`config.mk`:
```
export PLATFORM = ihp-sg13g2
export DESIGN_NAME = keypad_scanner
export DESIGN_NICKNAME = d
export VERILOG_FILES = /design/src/rtl/keypad_pkg.sv /design/src/rtl/keypad_scanner_sync2.sv /design/src/rtl/keypad_scanner.sv
export SDC_FILE = /design/constraint.sdc
export NUM_CORES = 1
export LEC_CHECK = 0
export ABC_AREA = 0
export BUFFER_PORTS_ARGS = -buffer_cell sg13g2_buf_2
export CAP_MARGIN = 20
export CORE_MARGIN = 20
export CORE_UTILIZATION = 28
export DETAILED_ROUTE_END_ITERATION = 8
export SLEW_MARGIN = 20
export SYNTH_ARGS = -nofsm -noshare
export SYNTH_HDL_FRONTEND = slang
export SYNTH_HIERARCHICAL = 1
export SYNTH_SLANG_ARGS = --single-unit
```
`constraint.sdc`:
```
create_clock -name clk -period 1.2 [get_ports clk]
set_input_delay 0.18 -clock clk [delete_from_list [all_inputs] [get_ports clk]]
set_output_delay 0.18 -clock clk [all_outputs]
set_load 0.01 [all_outputs]
```
`src/rtl/keypad_pkg.sv`:
```
// Shared types and constants for the 4x4 keypad scanner.
// Holds the FSM state encoding, the row/column key map and small decode helpers.
package keypad_pkg;

  typedef enum logic [1:0] {SCAN, DEBOUNCE, HELD, RELEASE} kp_state_t;

  // KEYMAP[row][col], index 0 = bit 0 of row/col
  localparam logic [3:0] KEYMAP [4][4] = '{
    '{4'h1, 4'h2, 4'h3, 4'hA},
    '{4'h4, 4'h5, 4'h6, 4'hB},
    '{4'h7, 4'h8, 4'h9, 4'hC},
    '{4'hE, 4'h0, 4'hF, 4'hD}
  };

  function automatic logic [3:0] row_drive(input logic [1:0] ri);
    logic [3:0] one_hot;
    one_hot = 4'b0001 << ri;
    return ~one_hot;
  endfunction

  // Lowest-index active-low column wins when several are pressed together.
  function automatic logic [1:0] low_col(input logic [3:0] c);
    logic [1:0] idx;
    if (!c[0])      idx = 2'd0;
    else if (!c[1]) idx = 2'd1;
    else if (!c[2]) idx = 2'd2;
    else            idx = 2'd3;
    return idx;
  endfunction

endpackage

```
`src/rtl/keypad_scanner_sync2.sv`:
```
// Four-bit two-flop synchronizer for the asynchronous column sense lines.
// Resets to all ones so an idle (pulled-up) keypad is seen during reset.
module sync2 (
  input  logic       clk,
  input  logic       rst_n,
  input  logic [3:0] d,
  output logic [3:0] q
);

  logic [3:0] meta;

  always_ff @(posedge clk or negedge rst_n) begin
    if (!rst_n) begin
      meta <= 4'hF;
      q    <= 4'hF;
    end else begin
      meta <= d;
      q    <= meta;
    end
  end

endmodule

```
`src/rtl/keypad_scanner.sv`:
```
// 4x4 matrix keypad scanner: rotates an active-low row drive, debounces press
// and release, and emits one key_valid pulse with the hex code per press.
//
// state    | meaning
// SCAN     | rotate rows, sample columns on the last dwell cycle of each row
// DEBOUNCE | row frozen, require a stable low on the latched column
// HELD     | key accepted, all other keys ignored until the column goes high
// RELEASE  | require a stable high before resuming the scan at the next row
module keypad_scanner
  import keypad_pkg::*;
#(
  parameter int SCAN_DIV        = 240000,
  parameter int DEBOUNCE_CYCLES = 480000
) (
  input  logic       clk,
  input  logic       reset,
  output logic [3:0] row,
  input  logic [3:0] col,
  output logic [3:0] key_code,
  output logic       key_valid,
  output logic       key_pressed
);

  localparam int CW = $clog2((SCAN_DIV > DEBOUNCE_CYCLES) ? SCAN_DIV : DEBOUNCE_CYCLES);
  localparam logic [CW-1:0] SCAN_LAST = CW'(SCAN_DIV - 1);
  localparam logic [CW-1:0] DB_LAST   = CW'(DEBOUNCE_CYCLES - 1);

  logic [3:0]    col_s;
  kp_state_t     state;
  logic [1:0]    ri;
  logic [1:0]    ci;
  logic [CW-1:0] scan_cnt;
  logic [CW-1:0] db_cnt;

  sync2 u_sync (
    .clk   (clk),
    .rst_n (reset),
    .d     (col),
    .q     (col_s)
  );

  always_ff @(posedge clk or negedge reset) begin
    if (!reset) begin
      state       <= SCAN;
      ri          <= 2'd0;
      ci          <= 2'd0;
      scan_cnt    <= '0;
      db_cnt      <= '0;
      row         <= 4'b1110;
      key_code    <= 4'h0;
      key_valid   <= 1'b0;
      key_pressed <= 1'b0;
    end else begin
      key_valid <= 1'b0;
      case (state)
        SCAN: begin
          if (scan_cnt == SCAN_LAST) begin
            scan_cnt <= '0;
            if (col_s != 4'hF) begin
              ci     <= low_col(col_s);
              db_cnt <= '0;
              state  <= DEBOUNCE;
            end else begin
              ri  <= ri + 2'd1;
              row <= row_drive(ri + 2'd1);
            end
          end else begin
            scan_cnt <= scan_cnt + CW'(1);
          end
        end
        DEBOUNCE: begin
          if (col_s[ci]) begin
            ri    <= ri + 2'd1;
            row   <= row_drive(ri + 2'd1);
            state <= SCAN;
          end else if (db_cnt == DB_LAST) begin
            key_code    <= KEYMAP[ri][ci];
            key_valid   <= 1'b1;
            key_pressed <= 1'b1;
            state       <= HELD;
          end else begin
            db_cnt <= db_cnt + CW'(1);
          end
        end
        HELD: begin
          if (col_s[ci]) begin
            db_cnt <= '0;
            state  <= RELEASE;
          end
        end
        RELEASE: begin
          // A low here is contact bounce on release: fall back without a new pulse.
          if (!col_s[ci]) begin
            state <= HELD;
          end else if (db_cnt == DB_LAST) begin
            ri          <= ri + 2'd1;
            row         <= row_drive(ri + 2'd1);
            key_pressed <= 1'b0;
            state       <= SCAN;
          end else begin
            db_cnt <= db_cnt + CW'(1);
          end
        end
        default: state <= SCAN;
      endcase
    end
  end

endmodule

```
==> results.yml, run 1 <==
worst_setup_path:
  crit_chain: "and3_1, nand4_1, buf_2, nor3_2, a22oi_1, buf_8, buf_16, or3_1, a21oi_1"
  cp_data_required_time_ns: 1.37
  cp_slowest_cell: "dfrbpq_1"
  arrival_ns: 1.50
  crit_path_end_kind: "register"
  cp_num_buf_inv: 3
  critical_path_class: "register to register"
  cp_slowest_stage_delay_ns: 0.19
  worstPathMaxFanout: 8
  crit_family: "simple AND/OR/NAND/NOR gates"
  start_kind: "register"
timing:
  period_share_pct: 111
  fmax_mhz: 752
  setup-violations-final: 34
  tightest_slew_ns: 0.239
  period_minus_slack_ns: 1.33
  finalMaxSlewViolations: 0
  timing_hold_violations_final: 0
  max_slew_margin_pct: 90.5
  drv_fanout: 1
  layout_setup_ws_ns: -0.131
  hold_ws_ns: 0.126
  rsz0062_at_grt: "yes"
  fin_skew_ns: 0.00262
floorplan:
  pin_count: 16
  die_area_sq_um: 32900
  die_width_microns: 181
  core-area_sq_um: 19100
  die_h_microns: 181
  start_util_pct: 29.2
  rows: 36
  n_tap_cell: 0
clock_tree:
  root_buffer: "buf_8"
  cts_inserted_buffers: 17
  clk_pin_slew_ns: 0.03
  htreeDepth: 4
  clock_sinks: 62
  clock_latency_ns: 0.29
  clock_path_buffers: 2
  cts_tree: "done"
drt:
  drc: 0
  route.metal4.wl_microns: 120
  viasPerCell: 5.71
  route.metal3.wl_mm: 4.06
  drt-initial-drc-count: 88
  drtPass1Iterations: 4
  routed_wl_mm: 9.15
  routedLengthmetal2_mm: 4.97
  vias: 2568
  ant_nets: 0
  wl_per_cell_microns: 20.3
pwr:
  p_leak_nw: 775
  vdd_drop_max_mv: 5.87
  powerDensity_nw_per_um2: 759
global_route:
  grt_util_all_layers_pct: 3.94
  grt_overflow: 0
  antenna_found_initial: 0
  grt_pass1_wl_mm: 15.2
  first_global_vias: 2690
  grt_start_max_net_pins: 17
logic_synthesis:
  netlist_area_sq_um: 5590
  yosysSeqAreaShare_pct: 54.4
  synthTopCellsByCount: "dfrbpq_1, o21ai_1, nand2_1, inv_1, a21oi_1"
  ys.flop_type: "dfrbpq_1"
  yosysTopAreaCell: "dfrbpq_1"
  synth_top_cell_area_share_pct: 54.4
  yosysMostFrequentCell: "dfrbpq_1"
  yosys_warnings: 4
  synth_nets: 311
  synth_cells: 305
  synthTopCellsByArea: "dfrbpq_1, o21ai_1, xnor2_1"
  syn_avg_cell_area_sq_um: 18.3
  ys_types: 37
  ys_ff_latch: 62
place:
  dp_slack_ns: -0.154
  dp_hpwl_mm: 6.58
  gp_congestion: 0.501
  port_buffers: 15
layout:
  utilization_pct: 39.7
  drive_above_1_share_pct: 24.2
  areaGrowthSynthToFinish_pct: 35.9
  final_nets: 443
  n_antenna_cell: 0
run:
  maxCapViolCount: 0
worst_hold_path:
  hold_class: "input port to async pin"
run_status:
  violations: "fanout limit, setup timing"
  outcome: "finished, violations left"
-- what timing repair did --
action,4_1_cts,5_1_grt
pin swaps,22,17
endpoints found under the setup margin,37,40
cloned,0,0
resized for setup,13,21
hold buffers,4,0
setup buffers,6,12
hold endpoints to repair,4,0
-- registers in the layout (all words and copies together), names as in the netlist, 2 cells and up --
name,count
db_cnt,19
u_sync/q,4
state,2
ci,2
key_code,4
ri,2
row,4
scan_cnt,19
u_sync/meta,4
-- metal layers --
metal / vias to the layer above / GRT usage (%) / share of wire [%]
Metal2: 1158 / 9.53 / 54
Metal3: 28 / 6.56 / 44
Metal4: 0 / 0 / 1.3
Metal5: - / 0 / 0
Metal1: 1382 / - / -
-- cells in the final DEF (no fill, tap or decap), drive strengths merged, types with 9 or more instances in the layout --
cell type | Yosys | layout
nand2 | 24 | 24
nand2b | 9 | 9
o21ai | 27 | 27
or3 | 13 | 13
a21oi | 19 | 19
buf | 12 | 151
dfrbpq | 62 | 62
nand3 | 15 | 15
inv | 28 | 30
xnor2 | 15 | 15
nor2 | 15 | 15
-- worst register-to-register path, delay by kind of cell, from the launching register on --
kind / cells / stage delay [ns]
simple gates: 4 / 0.53
flops: 1 / 0.19
compound gates: 2 / 0.17
buf+inv: 3 / 0.33
-- cells by family after synthesis --
| group | count (synthesis) | synth area share, % |
|---|---|---|
| AO/OA/AOI/OAI | 57 | 10.0 |
| flip-flops | 62 | 54.4 |
| multiplexers | 8 | 2.96 |
| buffers and inverters | 40 | 5.91 |
| AND/OR/NAND/NOR | 118 | 21.5 |
| XOR/XNOR | 20 | 5.20 |
-- path summary, 6_finish.rpt --
path	cells past startpoint	slack (ns)	from	endpoint
max	9	-0.13	db_cnt[0]	db_cnt[10]
min	1	0.13	reset	u_sync/meta[3]
max reg2reg	9	-0.13	db_cnt[0]	db_cnt[10]
min reg2reg	0	0.19	u_sync/meta[3]	u_sync/q[3]
max in group asynchronous	3	0.69	reset	db_cnt[18]
min in group clk	0	0.19	u_sync/meta[3]	u_sync/q[3]
-- layout make-up --
class	instances	area [sq um]
Clock buffer	30	844
Clock inverter	2	10.9
Fill cell	1175	11500
Inverter	28	167
Multi-Input combinational cell	203	2320
Sequential cell	62	3050
Timing Repair Buffer	125	1200
-- where the power goes --
part / total (mW) / internal, mW / switching [mW]
logic: 0.0662 / 0.0272 / 0.0390
registers: 2.79 / 2.79 / 0.00217
clock network: 2.90 / 2.12 / 0.785
total: 5.76 / 4.93 / 0.827
-- metrics by stage --
stage	instance area [sq um]	cells	setup TNS, ns	power [mW]
final	7590	450	-2.80	5.76
after global routing	7590	450	-6.67	5.91
after CTS	7430	443	-1.65	5.80
after detailed placement	6360	401	-2.90	2.87
after global placement	6360	401	-1.97	2.87
after floorplan	5630	305	-0.809	2.82
(Power assumes the default switching activity.)
==> inputs of run 2 (changes only) <==
CORE_UTILIZATION = 40   (was 28)
==> run 2 against run 1 <==
The run still ends with fanout limit, setup timing unresolved. Die area shrank 24%. Sequential power about the same. Critical path depth is 1 higher. Via count up 0.43%. Clock power is 40% lower. Register-to-register slack got worse by 0.11 ns. Core utilization grew 15 points. Combinational power is 2% higher. Wire length is 0.19% higher. Count of clock-buffer cells in the layout unchanged. Cell area is 4.7% lower. Fmax down 7.5%.
==> results.yml, run 2 (synthesis results as in run 1) <==
layout:
  areaGrowthSynthToFinish_pct: 29.5
  fin_area_sq_um: 7230
  mostFrequentLayoutCells: "buf_1, dfrbpq_1, buf_2"
  drive_above_1_share_pct: 20.7
  reg_top3: "db_cnt x19, scan_cnt x19"
  layout_commonest_cell: "buf_1"
  final_nets: 462
  utilization_pct: 54.2
  final_cells: 469
  n_antenna_cell: 0
worst_setup_path:
  cp_data_required_time_ns: 1.40
  crit_chain: "nand4_1, buf_2, nor4_2, nand3_1, buf_2, a21oi_2, buf_8, buf_1, nand2b_2, o21ai_1"
  cp_num_buf_inv: 4
  cpMostUsedCell: "buf_2"
  cp_slowest_cell: "nor4_2"
  r2r_start: "db_cnt[17]"
  critical_path_class: "register to register"
  arrival_ns: 1.64
  crit_family: "simple AND/OR/NAND/NOR gates"
  cp_slowest_stage_delay_ns: 0.19
  start_kind: "register"
  crit_start: "db_cnt[17]"
  worstPathMaxFanout: 8
  crit_path_end_kind: "register"
worst_hold_path:
  hold_class: "input port to async pin"
global_route:
  antenna_found_initial: 0
  grt_pass1_wl_mm: 15.1
  grt_overflow: 0
  grt_util_all_layers_pct: 5.38
  grt_start_max_net_pins: 17
  first_global_vias: 2643
timing:
  layout_setup_ws_ns: -0.238
  fmax_mhz: 696
  tightest_slew_ns: 0.248
  drv_fanout: 1
  fin_skew_ns: 0.00534
  max_slew_margin_pct: 90.1
  tns_ns: -5.01
  timing_hold_violations_final: 0
  setup-violations-final: 32
  period_minus_slack_ns: 1.44
  rsz0062_at_grt: "yes"
  finalMaxSlewViolations: 0
  period_share_pct: 120
drt:
  drt-initial-drc-count: 105
  drc: 0
  route.metal4.wl_microns: 208
  ant_nets: 0
  routedLengthmetal2_mm: 5.11
  routed_wl_mm: 9.17
  wl_per_cell_microns: 19.6
  viasPerCell: 5.50
  route.metal3.wl_mm: 3.83
  drtPass1Iterations: 4
  vias: 2579
floorplan:
  rows: 30
  die_h_microns: 158
  n_tap_cell: 0
  core-area_sq_um: 13300
  die_area_sq_um: 25000
  pin_count: 16
  start_util_pct: 41.9
  die_width_microns: 158
clock_tree:
  clock_latency_ns: 0.33
  htreeDepth: 4
  clock_path_buffers: 2
  clock_sinks: 62
  root_buffer: "buf_4"
  cts_inserted_buffers: 17
  cts_tree: "done"
  clk_pin_slew_ns: 0.03
place:
  dp.cells: 419
  gp_congestion: 0.479
  dp_hpwl_mm: 6.50
  placed_cell_area_sq_um: 6440
  port_buffers: 15
pwr:
  p_leak_nw: 421
  vdd_drop_max_mv: 7.52
  powerDensity_nw_per_um2: 635
run:
  maxCapViolCount: 0
run_status:
  violations: "fanout limit, setup timing"
  outcome: "finished, violations left"
run 2: area by class of cell:
| cell class | instances | area [sq um] |
|---|---|---|
| fillers | 760 | 6100 |
| repair buffers | 144 | 1240 |
| clock buffers | 30 | 486 |
| flip-flops and latches | 62 | 3040 |
| clock inverters | 2 | 10.9 |
| inverters | 28 | 167 |
| multi-input cells | 203 | 2280 |
run 2: metal layers:
metal   global-route usage (%)  share of wire (%)
Metal5                       0               0.31
Metal4                       0                2.3
Metal3                    8.22                 42
Metal2                    14.0                 56
run 2: stage by stage:
step | worst slack (ns) | power (mW) | hold WS (ns)
floorplan | -0.0653 | 2.82 | 0.184
finish | -0.238 | 4.59 | 0.105
global placement | -0.159 | 2.87 | 0.185
CTS | -0.143 | 4.64 | 0.0933
global route | -0.323 | 4.74 | 0.0841
detailed placement | -0.214 | 2.87 | 0.185
run 2: power breakdown:
part / switching (mW) / internal (mW) / total [mW]
registers: 0.00248 / 2.78 / 2.79
logic: 0.0389 / 0.0286 / 0.0676
clock network: 0.609 / 1.13 / 1.74
run 2: worst paths after layout:
| path | end | slack (ns) | cells past startpoint |
|---|---|---|---|
| worst max register to register | db_cnt[0] | -0.24 | 10 |
| worst max-delay path | db_cnt[0] | -0.24 | 10 |
| max in group asynchronous | row[2] | 0.76 | 3 |
| min in group clk | u_sync/q[1] | 0.20 | 0 |
| worst min-delay path | scan_cnt[5] | 0.11 | 1 |
| worst min register to register | u_sync/q[1] | 0.20 | 0 |
run 2: worst reg2reg max path: cells and delay by family (launching register included):
kind,cells,stage delay [ns]
flip-flops,1,0.18
buffers and inverters,4,0.42
AO/OA/AOI/OAI,2,0.22
AND/OR/NAND/NOR,4,0.48
run 2: repair_timing:
| item | CTS | global route |
|---|---|---|
| setup buffers | 11 | 9 |
| setup endpoints to repair | 35 | 43 |
| hold buffers | 4 | 0 |
| hold endpoints to repair | 4 | 0 |
| pin swaps | 13 | 27 |
| gates cloned | 0 | 0 |
| gates resized for setup | 9 | 17 |
==> inputs of run 3 (changes only) <==
CTS_BUF_LIST = sg13g2_buf_16   (was not set)
==> run 3 against run 2 <==
The flow still finishes with violations (fanout limit, setup timing). Largest cell class unchanged. Wire length is 2.8% higher. Sequential share of layout area fell by 1.9 points. Sequential power about the same. Fmax is 0.49% higher. Critical path depth unchanged.
==> results.yml, run 3 (synthesis results as in run 1) <==
pwr:
  p_comb_share_pct: 1.0
  vdd_drop_max_mv: 9.22
  pwr-share-seq_pct: 48.8
  powerDensity_nw_per_um2: 755
  power_frac_clock_pct: 50.2
  p_leak_nw: 413
  p_int_mw: 4.89
  switching_power_mw: 0.838
  p_sw_share_pct: 14.6
drt:
  routed_wl_mm: 9.43
  viasPerCell: 5.55
  wl_per_cell_microns: 20.1
  drtPass1Iterations: 4
  vias: 2607
  drc: 0
  ant_nets: 0
  drt-initial-drc-count: 127
timing:
  period_share_pct: 119
  fmax_mhz: 699
  drv_fanout: 1
  period_minus_slack_ns: 1.43
  tightest_slew_ns: 0.245
  fin_skew_ns: 0.0139
  tns_ns: -5.63
  rsz0062_at_grt: "yes"
  timing_hold_violations_final: 0
  hold_ws_ns: 0.0759
  finalMaxSlewViolations: 0
  setup-violations-final: 32
  max_slew_margin_pct: 90.2
  layout_setup_ws_ns: -0.231
worst_setup_path:
  worstPathMaxFanout: 8
  cp_data_required_time_ns: 1.29
  critical_path_class: "register to register"
  start_kind: "register"
  rr_worst_depth: 10
  cp_slowest_stage_delay_ns: 0.19
  r2r_start: "db_cnt[17]"
  arrival_ns: 1.52
  worstReg2RegEnd: "db_cnt[0]"
  critPathCapture: "db_cnt[0]"
  crit_start: "db_cnt[17]"
  cpMostUsedCell: "buf_2"
  r2r_slack_ns: -0.23
  crit_chain: "nand4_1, buf_2, nor4_2, nand3_1, buf_2, a21oi_2, buf_8, buf_1, nand2b_2, o21ai_1"
  crit_path_end_kind: "register"
  cp_slowest_cell: "nor4_2"
global_route:
  grt_util_all_layers_pct: 5.50
  antenna_found_initial: 0
  use_metal2_pct: 14.1
  gr-max-usage-layer: "Metal2"
  grt_pass1_wl_mm: 15.3
  grt_start_max_net_pins: 17
  first_global_vias: 2636
  grt_util_metal4_pct: 0
  grt_overflow: 0
  globalRoutemetal3Util_pct: 8.56
layout:
  layout_commonest_cell: "buf_1"
  nFillCells: 716
  areaGrowthSynthToFinish_pct: 35.8
  drive_above_1_share_pct: 22.6
  fin_area_sq_um: 7580
  multi_input_area_sq_um: 2320
  final_nets: 463
  n_antenna_cell: 0
  reg_top3: "db_cnt x19, scan_cnt x19"
  mostFrequentLayoutCells: "buf_1, dfrbpq_1, inv_1"
  regArea_sq_um: 3050
clock_tree:
  clock_sinks: 62
  cts_tree: "done"
  cts_hold_buf: 0
  clk_pin_slew_ns: 0.02
  htreeDepth: 4
  clock_path_buffers: 2
  root_buffer: "buf_16"
  cts_inserted_buffers: 17
  clock_latency_ns: 0.22
floorplan:
  start_util_pct: 41.9
  die_area_sq_um: 25000
  n_tap_cell: 0
  core-area_sq_um: 13300
  die_h_microns: 158
  die_width_microns: 158
  pin_count: 16
  rows: 30
worst_hold_path:
  hold_class: "input port to register"
place:
  dp_hpwl_mm: 6.50
  port_buffers: 15
  gp_congestion: 0.479
  placed_cell_area_sq_um: 6440
run_status:
  outcome: "finished, violations left"
  violations: "fanout limit, setup timing"
run:
  maxCapViolCount: 0
[run 3: cell types whose count changed in the layout (fill, tap and decap cells not counted), moves of 6 or more]
cell     previous run  this run
buf_16              0        17
buf_8              22         5
inv_1              22        35
a21oi_1            16         8
a21oi_2             3        11
buf_1             115       109
[run 3: worst max-delay path: cells and delay by family, from the launching register on]
family          cells  cell delay, ns
compound gates      2            0.22
simple gates        4            0.48
flops               1            0.18
buf+inv             4            0.42
[run 3: repair_timing]
| action | 4_1_cts | 5_1_grt |
|---|---|---|
| setup endpoints to repair | 33 | 41 |
| pin swaps | 20 | 21 |
| setup buffers | 9 | 14 |
| gates resized for setup | 16 | 17 |
[run 3: per-layer routing]
layer / vias to the layer above / wire length (microns) / part of all wire, %
Metal4: 0 / 162 / 1.7
Metal5: - / 0 / 0
Metal3: 29 / 3970 / 42
Metal1: 1431 / - / -
Metal2: 1147 / 5300 / 56
[run 3: how the worst min path moves through the flow]
stage	from	to	slack, ns	depth (start not counted)
global route	col[0]	u_sync/meta[0]	0.05	2
CTS	col[0]	u_sync/meta[0]	0.05	2
finish	col[0]	u_sync/meta[0]	0.08	2
detailed placement	u_sync/meta[2]	u_sync/q[2]	0.19	0
floorplan	u_sync/meta[0]	u_sync/q[0]	0.18	0
global placement	u_sync/meta[0]	u_sync/q[0]	0.18	0
[run 3: power by group through the flow]
| stage | sequential [mW] | combinational (mW) | clock (mW) |
|---|---|---|---|
| final | 2.79 | 0.0594 | 2.87 |
| after global routing | 2.79 | 0.0664 | 3.01 |
| after CTS | 2.79 | 0.0611 | 2.91 |
| after detailed placement | 2.81 | 0.0606 | 0 |
| after global placement | 2.81 | 0.0585 | 0 |
| after floorplan | 2.82 | 0.00891 | 0 |
[run 3: layout make-up]
cell class                 instances  share of cell area (%)
timing repair buffer             145                    15.8
clock inverter                    15                    1.08
sequential                        62                    40.2
inverter                          28                    2.20
multi-input combinational        203                    30.6
clock buffer                      17                    10.2
[run 3: metrics by stage]
step / cells / setup slack (ns) / util, % / total power, mW
5_1_grt: 470 / -0.307 / 56.9 / 5.87
3_3_place_gp: 419 / -0.159 / 48.3 / 2.87
2_1_floorplan: 305 / -0.0653 / - / 2.82
3_5_place_dp: 419 / -0.214 / 48.3 / 2.87
6_report: 470 / -0.231 / 56.9 / 5.73
4_1_cts: 460 / -0.151 / 55.9 / 5.77
